**src/rtl/usb2_ep_tx_reader.sv**
```systemverilog
// Streams one packet out of the endpoint RAM: issues registered read addresses,
// captures the synchronous-RAM data into a 2-entry buffer and presents it as a valid/ready byte stream.
module usb2_ep_tx_reader #(
  parameter int ADR_W = 10,
  parameter int DAT_W = 8
) (
  input  logic             rd_clk,
  input  logic             rd_rst,
  input  logic             start,
  input  logic [ADR_W-1:0] start_adr,
  input  logic [ADR_W:0]   len,
  input  logic             abort,
  output logic [ADR_W-1:0] ram_adr,
  input  logic [DAT_W-1:0] ram_dat,
  output logic [DAT_W-1:0] out_data,
  output logic             out_valid,
  input  logic             out_ready,
  output logic             out_last,
  output logic             busy,
  output logic             done
);

  // state | meaning
  // IDLE  | waiting for start; zero-length packets complete here
  // FETCH | read addresses still being issued to the RAM
  // DRAIN | all reads issued; emptying pipeline and buffer
  typedef enum logic [1:0] {
    IDLE  = 2'd0,
    FETCH = 2'd1,
    DRAIN = 2'd2
  } state_t;

  localparam logic [ADR_W:0] CNT_ONE = (ADR_W+1)'(1);

  state_t           state;
  state_t           state_nxt;
  logic [ADR_W:0]   fetch_cnt;
  logic [ADR_W:0]   out_cnt;
  logic [DAT_W-1:0] buf1;
  logic             vld1;
  logic             in_flight;
  logic [1:0]       credit;
  logic             pop;
  logic             last_pop;
  logic             accept;
  logic             issue;

  assign pop      = out_valid & out_ready;
  assign last_pop = pop & out_last;
  assign accept   = (state == IDLE) & start & ~abort;
  assign out_last = out_valid & (out_cnt == CNT_ONE);
  assign busy     = (state != IDLE);

  // The byte leaving this cycle frees its slot, which keeps one byte per cycle
  // flowing through the two-cycle RAM read path without ever exceeding two entries.
  assign credit = 2'(out_valid) + 2'(vld1) + 2'(in_flight);
  assign issue  = (state == FETCH) & ~abort &
                  ((credit < 2'd2) | (pop & (credit == 2'd2)));

  always_ff @(posedge rd_clk or posedge rd_rst) begin
    if (rd_rst) begin
      state <= IDLE;
    end else begin
      state <= state_nxt;
    end
  end

  always_comb begin
    state_nxt = state;
    case (state)
      IDLE:    if (accept && (len != '0)) state_nxt = FETCH;
      FETCH:   if (issue && (fetch_cnt == CNT_ONE)) state_nxt = DRAIN;
      DRAIN:   if (last_pop) state_nxt = IDLE;
      default: state_nxt = IDLE;
    endcase
    if (abort) state_nxt = IDLE;
  end

  always_ff @(posedge rd_clk or posedge rd_rst) begin
    if (rd_rst) begin
      ram_adr   <= '0;
      fetch_cnt <= '0;
      out_cnt   <= '0;
      in_flight <= 1'b0;
      done      <= 1'b0;
    end else begin
      done      <= 1'b0;
      in_flight <= issue;
      if (abort) begin
        in_flight <= 1'b0;
        fetch_cnt <= '0;
        out_cnt   <= '0;
      end else if (accept) begin
        ram_adr   <= start_adr;
        fetch_cnt <= len;
        out_cnt   <= len;
        done      <= (len == '0);
      end else begin
        if (issue) begin
          ram_adr   <= ram_adr + 1'b1;
          fetch_cnt <= fetch_cnt - 1'b1;
        end
        if (pop) out_cnt <= out_cnt - 1'b1;
        if (last_pop) done <= 1'b1;
      end
    end
  end

  // Head entry is the output register itself; buf1 only fills while the head is stalled.
  always_ff @(posedge rd_clk or posedge rd_rst) begin
    if (rd_rst) begin
      out_data  <= '0;
      out_valid <= 1'b0;
      buf1      <= '0;
      vld1      <= 1'b0;
    end else if (abort) begin
      out_valid <= 1'b0;
      vld1      <= 1'b0;
    end else if (pop) begin
      if (vld1) begin
        out_data <= buf1;
        vld1     <= in_flight;
        if (in_flight) buf1 <= ram_dat;
      end else begin
        out_valid <= in_flight;
        if (in_flight) out_data <= ram_dat;
      end
    end else if (!out_valid) begin
      out_valid <= in_flight;
      if (in_flight) out_data <= ram_dat;
    end else if (in_flight) begin
      buf1 <= ram_dat;
      vld1 <= 1'b1;
    end
  end

endmodule

```
**config.mk**
```make
export PLATFORM = asap7
export DESIGN_NAME = usb2_ep_tx_reader
export DESIGN_NICKNAME = d
export VERILOG_FILES = /design/src/rtl/usb2_ep_tx_reader.sv
export SDC_FILE = /design/constraint.sdc
export NUM_CORES = 1
export LEC_CHECK = 0
export BUFFER_PORTS_ARGS = -buffer_cell BUFx4_ASAP7_75t_R
export CAP_MARGIN = 15
export CELL_PAD_IN_SITES_DETAIL_PLACEMENT = 1
export CELL_PAD_IN_SITES_GLOBAL_PLACEMENT = 1
export CORE_MARGIN = 0.75
export CORE_UTILIZATION = 46
export CORNER = TC
export DETAILED_ROUTE_END_ITERATION = 10
export PLACE_DENSITY_LB_ADDON = 0.25
export SYNTH_ARGS = -nofsm -noshare
export SYNTH_HDL_FRONTEND = slang
export SYNTH_SLANG_ARGS = --single-unit
```
**constraint.sdc**
```tcl
# times in ps, capacitances in fF
create_clock -name rd_clk -period 313 [get_ports rd_clk]
set_clock_uncertainty 10 [all_clocks]
set_input_delay 31.3 -clock rd_clk [delete_from_list [all_inputs] [get_ports rd_clk]]
set_output_delay 31.3 -clock rd_clk [all_outputs]
set_load 1 [all_outputs]
```
==> results.yml, run 1 <==
power_and_ir_drop:
  swShare_pct: 37.7
  power_frac_clock_pct: 10.6
  switchingPower_mw: 0.367
  p_seq_share_pct: 32.7
  p_int_mw: 0.607
  power.share.combinational_pct: 56.7
  irDropWorstVdd_mv: 4.67
  p_leak_nw: 49.4
  p_per_area_nw_per_um2: 15200
yosys:
  synth_xor_area_share_pct: 5.68
  synth_top_flop_cell: "DFFASRHQNx1"
  synth_compound_area_share_pct: 23.4
  synth_comb_area_leader: "compound AO/OA/AOI/OAI gates"
  ys_ff_latch: 54
  avgSynthCellArea_um2: 0.139
  synth_cells: 350
  ys_warn_count: 1
  yosys.area_share.simple_pct: 21.7
  synthAdderAreaFrac_pct: 0.269
  async_reset_ff_share_pct: 100
  synth_cell_types: 36
  syn_area_um2: 48.8
  yosysSeqAreaShare_pct: 42.0
placed_design:
  dp_hpwl_um: 781
  port_buffers: 55
  gp_congestion: 0.565
sta:
  setup_viol: 0
  period_share_pct: 97.2
  rsz0062_at_grt: "false"
  tightest_slew_ps: 147
  drv_slew: 0
  period_needed_ps: 304
  slew_headroom_pct: 54.0
  hold_violations: 0
  fmax_ghz: 3.29
  finalSetupTns_ps: 0
floorplan:
  ios: 56
  core_area_um2: 102
  rows: 37
  die_area_um2: 139
  die_x_um: 11.8
  start_util_pct: 47.6
  die_h_um: 11.8
routing:
  avgViaCountPerCell: 6.51
  drtIter0Drc: 52
  route.detailed.drc: 0
  vias: 3884
  avgRoutedWirePerCell_um: 1.81
  first_pass_iters: 3
  finalWirelength_um: 1080
  drtAntennaViolNets: 0
grt:
  grt_pass1_wl_um: 1790
  grt_pass1_vias: 3811
  grt.total_usage_pct: 9.87
  grt_overflow: 0
  grt_max_degree: 34
clock_tree:
  htree_num_levels: 2
  clock_latency_ps: 62
  clk_pin_slew_worst_paths_ps: 53
  numCtsBuffers: 5
  cts-root-buf: "BUFx2"
  clkSinkCount: 54
  cts_tree: "done"
  clockBufferDepth: 2
worst_setup_path:
  r2r_setup_slack_ps: 9
  path_buf_inv: 1
  crit_path_max_incr_delay_ps: 89
  cp_top_family: "simple AND/OR/NAND/NOR gates"
  cp.required_ps: 356
  r2r-end: "ram_adr[3]$_DFFE_PP0P_"
  crit_type: "reg -> reg"
  cp-end-kind: "register"
  worstPathArrival_ps: 348
  cp_cell_sequence: "NOR2x1 -> OR5x1 -> BUFx6f -> OR4x1 -> XNOR2x2 -> AO21x1"
  slowest_stage: "DFFASRHQNx1"
  crit_path_start_kind: "register"
  cp_max_fo: 9
  timing.rr.start: "vld1$_DFFE_PP0P_"
  reg2reg_depth: 6
layout:
  drive_gt1_share_pct: 43.0
  num-fill-cells: 809
  area_growth_pct: 31.5
  num_antenna_cells: 0
  final_util_pct: 62.6
  finalNetCount: 556
outcome:
  status: "finished, final reports clean"
worst_hold_path:
  hold_path_class: "in -> reg"
  holdPathStages: 4
  min_to: "out_cnt[2]$_DFFE_PP0P_"
  min_from: "len[2]"
flow_run:
  cap_violations: 0
## area by class of cell
type,instances,area (um2),share of cell area [%]
multi-input combinational,235,24.9,38.8
timing repair buffer,130,11.6,18.1
clock buffer,6,0.569,0.886
sequential,54,20.5,31.9
inverter,42,1.91,2.98
tie,54,2.36,3.68
clock inverter,2,0.190,0.295
tap,74,2.16,3.36
## worst register-to-register path, stage by stage (launching register included)
cell and delay [ps]:
DFFASRHQNx1 89, NOR2x1 18, OR5x1 57, BUFx6f 27, OR4x1 45, XNOR2x2 31, AO21x1 18
## per-layer routing
layer	wire [um]	vias up	share of wire, %	track usage (%)
M1	-	1492	-	-
M2	415	2169	38	22.7
M3	557	184	52	20.4
M4	76	39	7.0	2.47
M5	31	0	2.9	2.74
M6	0	0	0	0
M7	0	-	0	0
## cells by family (layout without fill, tap and decap cells)
kind of cell	count (synthesis)	in the layout
simple gates	110	110
compound gates	107	107
buf+inv	60	180
flops	54	54
xor+xnor	17	17
fa+ha+maj	1	1
other cells	1	54
## power by group through the flow
stage	combinational (mW)	clock (mW)	sequential (mW)
floorplan	0.392	0	0.323
global placement	0.529	0	0.324
detailed placement	0.533	0	0.326
CTS	0.546	0.105	0.318
global route	0.578	0.110	0.324
finish	0.553	0.103	0.319
## per-stage QoR
| step | hold WS, ps | area [um2] | setup WS (ps) | power [mW] | instances |
|---|---|---|---|---|---|
| after floorplan | 26.5 | 51.1 | 24.1 | 0.715 | 403 |
| after global placement | 53.0 | 59.4 | 16.1 | 0.852 | 536 |
| after detailed placement | 54.6 | 59.4 | 9.43 | 0.859 | 536 |
| after CTS | 0.209 | 63.5 | 3.99 | 0.970 | 589 |
| after global routing | 0.568 | 64.2 | 1.03 | 1.01 | 597 |
| final | 3.35 | 64.2 | 8.85 | 0.974 | 597 |
## cells in the final DEF (no fill, tap or decap), drive strengths merged, types with 5 or more instances in the layout
cell / count
TIEHI: 54
OAI21: 7
NAND2: 25
AND5: 6
NOR2: 11
DFFASRHQN: 54
OR2: 6
OR4: 5
INV: 44
AND2: 20
AO21: 33
BUF: 136
AND4: 13
AOI21: 16
OR3: 7
AND3: 9
OA21: 33
XOR2: 7
XNOR2: 10
## flip-flops by register name, summed over array words and instances (netlist names)
name / count
buf1: 8
done: 1
fetch_cnt: 11
in_flight: 1
out_cnt: 11
out_data: 8
out_valid: 1
ram_adr: 10
state: 2
vld1: 1
## synth_stat cells (2+ instances only)
cell type / number / area (um2)
DFFASRHQNx1: 54 / 20.5
INVx1: 40 / 1.75
OA21x2: 33 / 3.37
AO21x1: 31 / 2.71
NAND2x1: 24 / 2.10
AND2x2: 19 / 1.66
AOI21x1: 16 / 1.87
AND4x1: 13 / 1.33
BUFx2: 12 / 0.875
NOR2x1: 11 / 0.962
AND3x1: 9 / 0.787
OAI21x1: 7 / 0.816
OR3x1: 7 / 0.612
XNOR2x2: 7 / 1.12
XOR2x2: 7 / 1.12
AND5x1: 6 / 0.700
OR2x2: 6 / 0.525
OR4x1: 5 / 0.510
BUFx3: 4 / 0.350
NOR3x1: 4 / 0.642
OA211x2: 4 / 0.467
OAI22x1: 4 / 0.583
OR5x1: 4 / 0.467
AO22x1: 3 / 0.394
AO32x1: 3 / 0.350
XNOR2x1: 3 / 0.525
AO21x2: 2 / 0.204
AO222x2: 2 / 0.350
BUFx6f: 2 / 0.292
INVx2: 2 / 0.117
## repair_timing
action,CTS,global route
pin swaps,0,2
hold buffers,44,1
resized for setup,1,1
setup buffers,1,6
endpoints found under the setup margin,1,2
cloned,0,1
hold endpoints to repair,65,1
## worst max-delay path by stage
stage	slack (ps)	cells after the start	to	startpoint
after floorplan	24	7	fetch_cnt[5]$_DFFE_PP0P_	state[0]$_DFFE_PP0P_
after global placement	16	6	ram_adr[3]$_DFFE_PP0P_	vld1$_DFFE_PP0P_
after detailed placement	9	6	ram_adr[3]$_DFFE_PP0P_	vld1$_DFFE_PP0P_
after CTS	4	5	out_last	out_valid$_DFFE_PP0P_
after global routing	1	6	ram_adr[3]$_DFFE_PP0P_	vld1$_DFFE_PP0P_
final	9	6	ram_adr[3]$_DFFE_PP0P_	vld1$_DFFE_PP0P_
No activity file was read; power rests on OpenSTA's default activity.
==> run 2: changes to the inputs <==
--- a/config.mk
+++ b/config.mk
@@ -5,6 +5,7 @@
 export SDC_FILE = /design/constraint.sdc
 export NUM_CORES = 1
 export LEC_CHECK = 0
+export ABC_AREA = 1
 export BUFFER_PORTS_ARGS = -buffer_cell BUFx4_ASAP7_75t_R
 export CAP_MARGIN = 15
 export CELL_PAD_IN_SITES_DETAIL_PLACEMENT = 1
@@ -14,6 +15,7 @@
 export CORNER = TC
 export DETAILED_ROUTE_END_ITERATION = 10
 export PLACE_DENSITY_LB_ADDON = 0.25
+export SKIP_LAST_GASP = 1
 export SYNTH_ARGS = -nofsm -noshare
 export SYNTH_HDL_FRONTEND = slang
 export SYNTH_SLANG_ARGS = --single-unit
==> run 2 against run 1 <==
Global-route usage increased by 0.26 points. Non-clock buffer count decreased by 12. Die area rose by 5.2%. Final area up 3.3%. Combinational power is 25% higher. Critical path depth decreased by 2. Hold slack worse by 1.5 ps. First-iteration DRC count increased by 46%. Count of clock-buffer cells in the layout shrank 1. Fmax fell by 0.14%. Wire length grew 11%. Via count up 4.7%. Critical path type is now reg -> out. Critical endpoint is now out_last. Largest cell class unchanged.
==> results.yml, run 2 <==
outcome:
  status: "finished, final reports clean"
worst_setup_path:
  worstPathArrival_ps: 263
  cp_cell_sequence: "NAND2x1 -> NOR2x1 -> AND5x1 -> BUFx4"
  cp.required_ps: 272
  slowest_stage: "DFFASRHQNx1"
  crit_path_max_incr_delay_ps: 87
  path_buf_inv: 1
  r2r_setup_slack_ps: 16
  crit_path_start_kind: "register"
  reg2reg_depth: 8
  crit_type: "reg -> out"
  r2r-end: "ram_adr[8]$_DFFE_PP0P_"
  cp_max_fo: 5
  timing.rr.start: "out_valid$_DFFE_PP0P_"
  cp-end-kind: "output pin"
  cp_top_family: "simple AND/OR/NAND/NOR gates"
sta:
  hold_violations: 0
  rsz0062_at_grt: "true"
  fin_ws_ps: 8.44
  fmax_ghz: 3.28
  finalSetupTns_ps: 0
  period_share_pct: 97.3
  setup_viol: 0
  tightest_slew_ps: 142
  fin_hold_ws_ps: 1.83
  slew_headroom_pct: 55.7
  period_needed_ps: 305
  drv_slew: 0
routing:
  avgViaCountPerCell: 6.44
  drtIter0Drc: 76
  first_pass_iters: 3
  route.detailed.drc: 0
  avgRoutedWirePerCell_um: 1.89
  vias: 4065
  drtAntennaViolNets: 0
  finalWirelength_um: 1200
grt:
  grt_pass1_vias: 4037
  grt_max_degree: 32
  grt_overflow: 0
  grt.total_usage_pct: 10.1
  grt_pass1_wl_um: 1950
power_and_ir_drop:
  p_per_area_nw_per_um2: 16900
  p_total_mw: 1.12
  p_leak_nw: 49.0
  irDropWorstVdd_mv: 6.59
clock_tree:
  numCtsBuffers: 5
  cts_tree: "done"
  cts-root-buf: "BUFx2"
  clock_latency_ps: 60
  clk_pin_slew_worst_paths_ps: 49
  clkSinkCount: 54
  htree_num_levels: 2
  clockBufferDepth: 2
placed_design:
  gp_congestion: 0.565
  dp_slack_ps: 8.34
  port_buffers: 55
  placed_cells: 584
  dp_hpwl_um: 906
yosys:
  syn_area_um2: 51.7
  synth_top_area_share_pct: 39.6
  synth_cell_types: 36
  synthTopCellsByCount: "55 x INVx1, 54 x DFFASRHQNx1, 43 x AO21x1, 40 x NAND2x1, 33 x NOR2x1"
  ys_ff_latch: 54
  ys_warn_count: 1
  synth_cells: 392
  yosysTopAreaCell: "DFFASRHQNx1"
  synth_top_flop_cell: "DFFASRHQNx1"
  avgSynthCellArea_um2: 0.132
  synth.area.top_cells: "DFFASRHQNx1 40%, AO21x1 7.3%, NAND2x1 6.8%"
  async_reset_ff_share_pct: 100
  synth_most_common_cell: "INVx1"
  yosysSeqAreaShare_pct: 39.6
worst_hold_path:
  min_from: "len[8]"
  hold_path_class: "in -> reg"
  holdPathStages: 4
  min_to: "out_cnt[8]$_DFFE_PP0P_"
floorplan:
  rows: 39
  die_x_um: 12.1
  die_area_um2: 146
  die_h_um: 12.1
  start_util_pct: 46.4
  core_area_um2: 111
  ios: 56
layout:
  num-fill-cells: 856
  final_cell_mix: "55 x BUFx4, 54 x INVx1, 54 x DFFASRHQNx1, 54 x TIEHIx1, 43 x AO21x1"
  finalNetCount: 587
  final_cells: 631
  area_growth_pct: 28.2
  top_regs: "fetch_cnt x11, out_cnt x11, ram_adr x10"
  num_antenna_cells: 0
  drive_gt1_share_pct: 31.3
  final_common_cell: "BUFx4"
flow_run:
  cap_violations: 0
==> run 2: changes by cell type after synthesis, sizes merged, moves of 13 or more <==
cell,change
AND3,+14
AND2,-13
OA21,-17
INV,+17
NAND2,+17
OAI22,+14
NOR2,+23
==> run 2: worst register-to-register path: cells and delay by family, from the launching register on <==
kind                     cells  stage delay, ps
AO/OA/AOI/OAI                3              44
adder cells (fa/ha/maj)      1              33
buffers and inverters        2              67
flip-flops                   1              73
AND/OR/NAND/NOR              2              51
==> run 2: worst max path at each step <==
stage	start	end	slack, ps	depth (start not counted)
2_1_floorplan	state[1]$_DFFE_PP0P_	fetch_cnt[5]$_DFFE_PP0P_	8	8
3_3_place_gp	out_valid$_DFFE_PP0P_	out_data[6]$_DFFE_PP0P_	15	6
3_5_place_dp	state[1]$_DFFE_PP0P_	ram_adr[3]$_DFFE_PP0P_	8	8
4_1_cts	out_valid$_DFFE_PP0P_	out_last	1	4
5_1_grt	out_cnt[6]$_DFFE_PP0P_	out_last	-2	4
6_report	out_cnt[6]$_DFFE_PP0P_	out_last	8	4
==> run 2: layout make-up <==
| class | instances | area, um2 | area share, % |
|---|---|---|---|
| tie cells | 54 | 2.36 | 3.56 |
| clock inverters | 2 | 0.175 | 0.264 |
| multi-input cells | 261 | 27.1 | 41.0 |
| flip-flops and latches | 54 | 20.5 | 30.9 |
| clock buffers | 5 | 0.365 | 0.550 |
| inverters | 59 | 2.71 | 4.09 |
| repair buffers | 118 | 10.8 | 16.3 |
| well taps | 78 | 2.27 | 3.43 |
==> run 2: repair_timing <==
action / in CTS / in global routing
setup endpoints to repair: 0 / 19
gates resized for setup: 0 / 2
hold buffers: 33 / 3
endpoints found under the hold margin: 51 / 3
setup buffers: 0 / 4
==> run 2: logic make-up (layout without fill, tap and decap cells) <==
kind of cell / after synthesis / in the layout / share of synthesized area [%]
buf+inv: 76 / 184 / 7.92
flops: 54 / 54 / 39.6
other cells: 1 / 54 / 0.0846
compound gates: 121 / 121 / 25.8
xor+xnor: 11 / 11 / 3.41
simple gates: 128 / 128 / 23.0
fa+ha+maj: 1 / 1 / 0.254
==> run 2: power by group <==
group	leakage, nW	internal [mW]	switching, mW	total (mW)
combinational	39.5	0.356	0.334	0.690
sequential	8.93	0.273	0.0725	0.345
clock	0.546	0.0201	0.0659	0.0860
==> run 2: layer usage <==
metal  track usage, %  up-vias  routed length (um)
M2               23.3     2275                 474
M6                  0        0                   0
M4               2.38       25                  87
M5               2.18        0                  25
M3               21.4      200                 607
M1                  -     1565                   -
M7                  0        -                   0
==> run 2: per-stage QoR <==
stage / util [%] / instance area [um2]
final: 59.5 / 66.3
after global routing: 59.5 / 66.3
after CTS: 58.9 / 65.6
after detailed placement: 56.3 / 62.7
after global placement: 56.3 / 62.7
after floorplan: - / 54.0
==> run 3: changes to the inputs <==
==> constraint.sdc (replaced) <==
# times in ps, capacitances in fF
create_clock -name rd_clk -period 313 [get_ports rd_clk]
set_clock_uncertainty 10 [all_clocks]
set_input_delay 93.9 -clock rd_clk [delete_from_list [all_inputs] [get_ports rd_clk]]
set_output_delay 93.9 -clock rd_clk [all_outputs]
set_load 1 [all_outputs]
==> run 3 against run 2 <==
The flow now finishes with violations (negative setup slack). Setup slack worse by 45 ps. Sequential power is 2% lower. Fmax decreased by 13%. Count of clock-buffer cells in the layout is 1 higher. Critical endpoint unchanged. Highest routed layer unchanged.
==> results.yml, run 3 (synthesized netlist as in run 2, its figures left out) <==
flow_run:
  cap_violations: 0
outcome:
  status: "finished with violations"
  violations: "negative setup slack"
worst_setup_path:
  crit_type: "reg -> out"
  cp_max_fo: 2
  r2r-end: "fetch_cnt[6]$_DFFE_PP0P_"
  r2r_setup_slack_ps: 12
  worstPathArrival_ps: 246
  reg2reg_depth: 8
  cp.required_ps: 209
  timing.rr.start: "out_valid$_DFFE_PP0P_"
  endpoint: "out_last"
  cp-end-kind: "output pin"
  cp-startpoint: "out_valid$_DFFE_PP0P_"
  crit_path_start_kind: "register"
routing:
  avgViaCountPerCell: 6.55
  wl_m2_um: 462
  m3WireLength_um: 621
  route.detailed.drc: 0
  topRoutingLayerUsed: "M5"
  vias: 4065
  dr_wl_m4_um: 103
  first_pass_iters: 3
  drtIter0Drc: 76
  finalWirelength_um: 1210
  drtAntennaViolNets: 0
  avgRoutedWirePerCell_um: 1.94
floorplan:
  start_util_pct: 46.4
  ios: 56
  die_x_um: 12.1
  core_area_um2: 111
  rows: 39
  die_area_um2: 146
  die_h_um: 12.1
power_and_ir_drop:
  p_int_mw: 0.684
  power_frac_clock_pct: 8.7
  p_per_area_nw_per_um2: 17600
  switchingPower_mw: 0.488
  p_leak_nw: 51.7
  swShare_pct: 41.6
  irDropWorstVdd_mv: 5.51
  p_seq_share_pct: 29.0
  power.share.combinational_pct: 62.3
  p_total_mw: 1.17
layout:
  num_antenna_cells: 0
  final_cell_mix: "54 x DFFASRHQNx1, 54 x TIEHIx1, 54 x BUFx4"
  drive_gt1_share_pct: 30.4
  top_regs: "fetch_cnt x11, out_cnt x11, ram_adr x10"
  finalNetCount: 576
  area_growth_pct: 29.0
clock_tree:
  cts_hold_buf: 0
  clock_latency_ps: 63
  cts_tree: "done"
  cts-root-buf: "BUFx2"
  clk_pin_slew_worst_paths_ps: 53
  clockBufferDepth: 2
  clkSinkCount: 54
  numCtsBuffers: 5
  htree_num_levels: 2
grt:
  grt_pass1_wl_um: 1940
  grt_pass1_vias: 3950
  grt_max_degree: 36
  grt_overflow: 0
  grt.total_usage_pct: 10.1
placed_design:
  dp_slack_ps: -3.22
  gp_congestion: 0.601
  port_buffers: 55
  dp_hpwl_um: 960
sta:
  fin_ws_ps: -36.8
  drv_slew: 0
  slew_headroom_pct: 70.4
  tightest_slew_ps: 94.6
  period_share_pct: 112
  setup_viol: 1
  rsz0062_at_grt: "true"
  fmax_ghz: 2.86
  fin_hold_ws_ps: 37.3
  hold_violations: 0
  period_needed_ps: 350
worst_hold_path:
  hold_path_class: "in -> async"
## run 3: cell types whose count changed in the layout (fill, tap and decap cells not counted), sizes merged
cell / delta
BUF: -10
INV: -1
CKINVDC: +1
## run 3: layout make-up
type                    count  area, um2
inverters                  59       2.76
clock buffers               6      0.539
clock inverters             2      0.394
tie cells                  54       2.36
well taps                  78       2.27
fillers                   882       44.7
repair buffers            107       10.8
multi-input cells         261       27.1
flip-flops and latches     54       20.5
## run 3: how the worst min path moves through the flow
stage / from / end / slack, ps / depth (start not counted)
global placement: ram_adr[5]$_DFFE_PP0P_ / ram_adr[5]$_DFFE_PP0P_ / 48 / 1
CTS: rd_rst / out_data[0]$_DFFE_PP0P_ / 37 / 2
detailed placement: ram_adr[5]$_DFFE_PP0P_ / ram_adr[5]$_DFFE_PP0P_ / 49 / 1
floorplan: ram_adr[5]$_DFFE_PP0P_ / ram_adr[5]$_DFFE_PP0P_ / 46 / 1
finish: rd_rst / out_data[0]$_DFFE_PP0P_ / 37 / 2
global route: rd_rst / out_data[1]$_DFFE_PP0P_ / 33 / 2
## run 3: what timing repair did
action | 4_1_cts | 5_1_grt
endpoints found under the setup margin | 1 | 17
setup buffers | 3 | 8
gates resized for setup | 1 | 2
endpoints found under the hold margin | 0 | 0
## run 3: worst max-delay path: stages (launching register included)
cell and delay, ps:
DFFASRHQNx1 76, INVx2 14, AND4x1 33, AND5x1 42, BUFx4f 19
## run 3: per-stage QoR
step	area, um2	util (%)	std cells	TNS (ps)
after floorplan	54.3	-	445	0
after detailed placement	64.8	58.1	602	-13.5
after global routing	66.7	59.9	621	-47.7
after global placement	64.8	58.1	602	0
final	66.7	59.9	621	-36.8
after CTS	66.0	59.2	613	-38.1
## run 3: power by group through the flow
stage / logic, mW / registers, mW / clock network (mW)
after floorplan: 0.529 / 0.351 / 0
after global placement: 0.689 / 0.349 / 0
after detailed placement: 0.700 / 0.352 / 0
after CTS: 0.708 / 0.344 / 0.103
after global routing: 0.763 / 0.344 / 0.108
final: 0.730 / 0.339 / 0.102
## run 3: per-layer routing
metal / GRT usage, % / vias up
M1: - / 1544
M2: 23.2 / 2265
M3: 21.3 / 227
M4: 2.81 / 29
M5: 1.99 / 0
M6: 0 / 0
M7: 0 / -
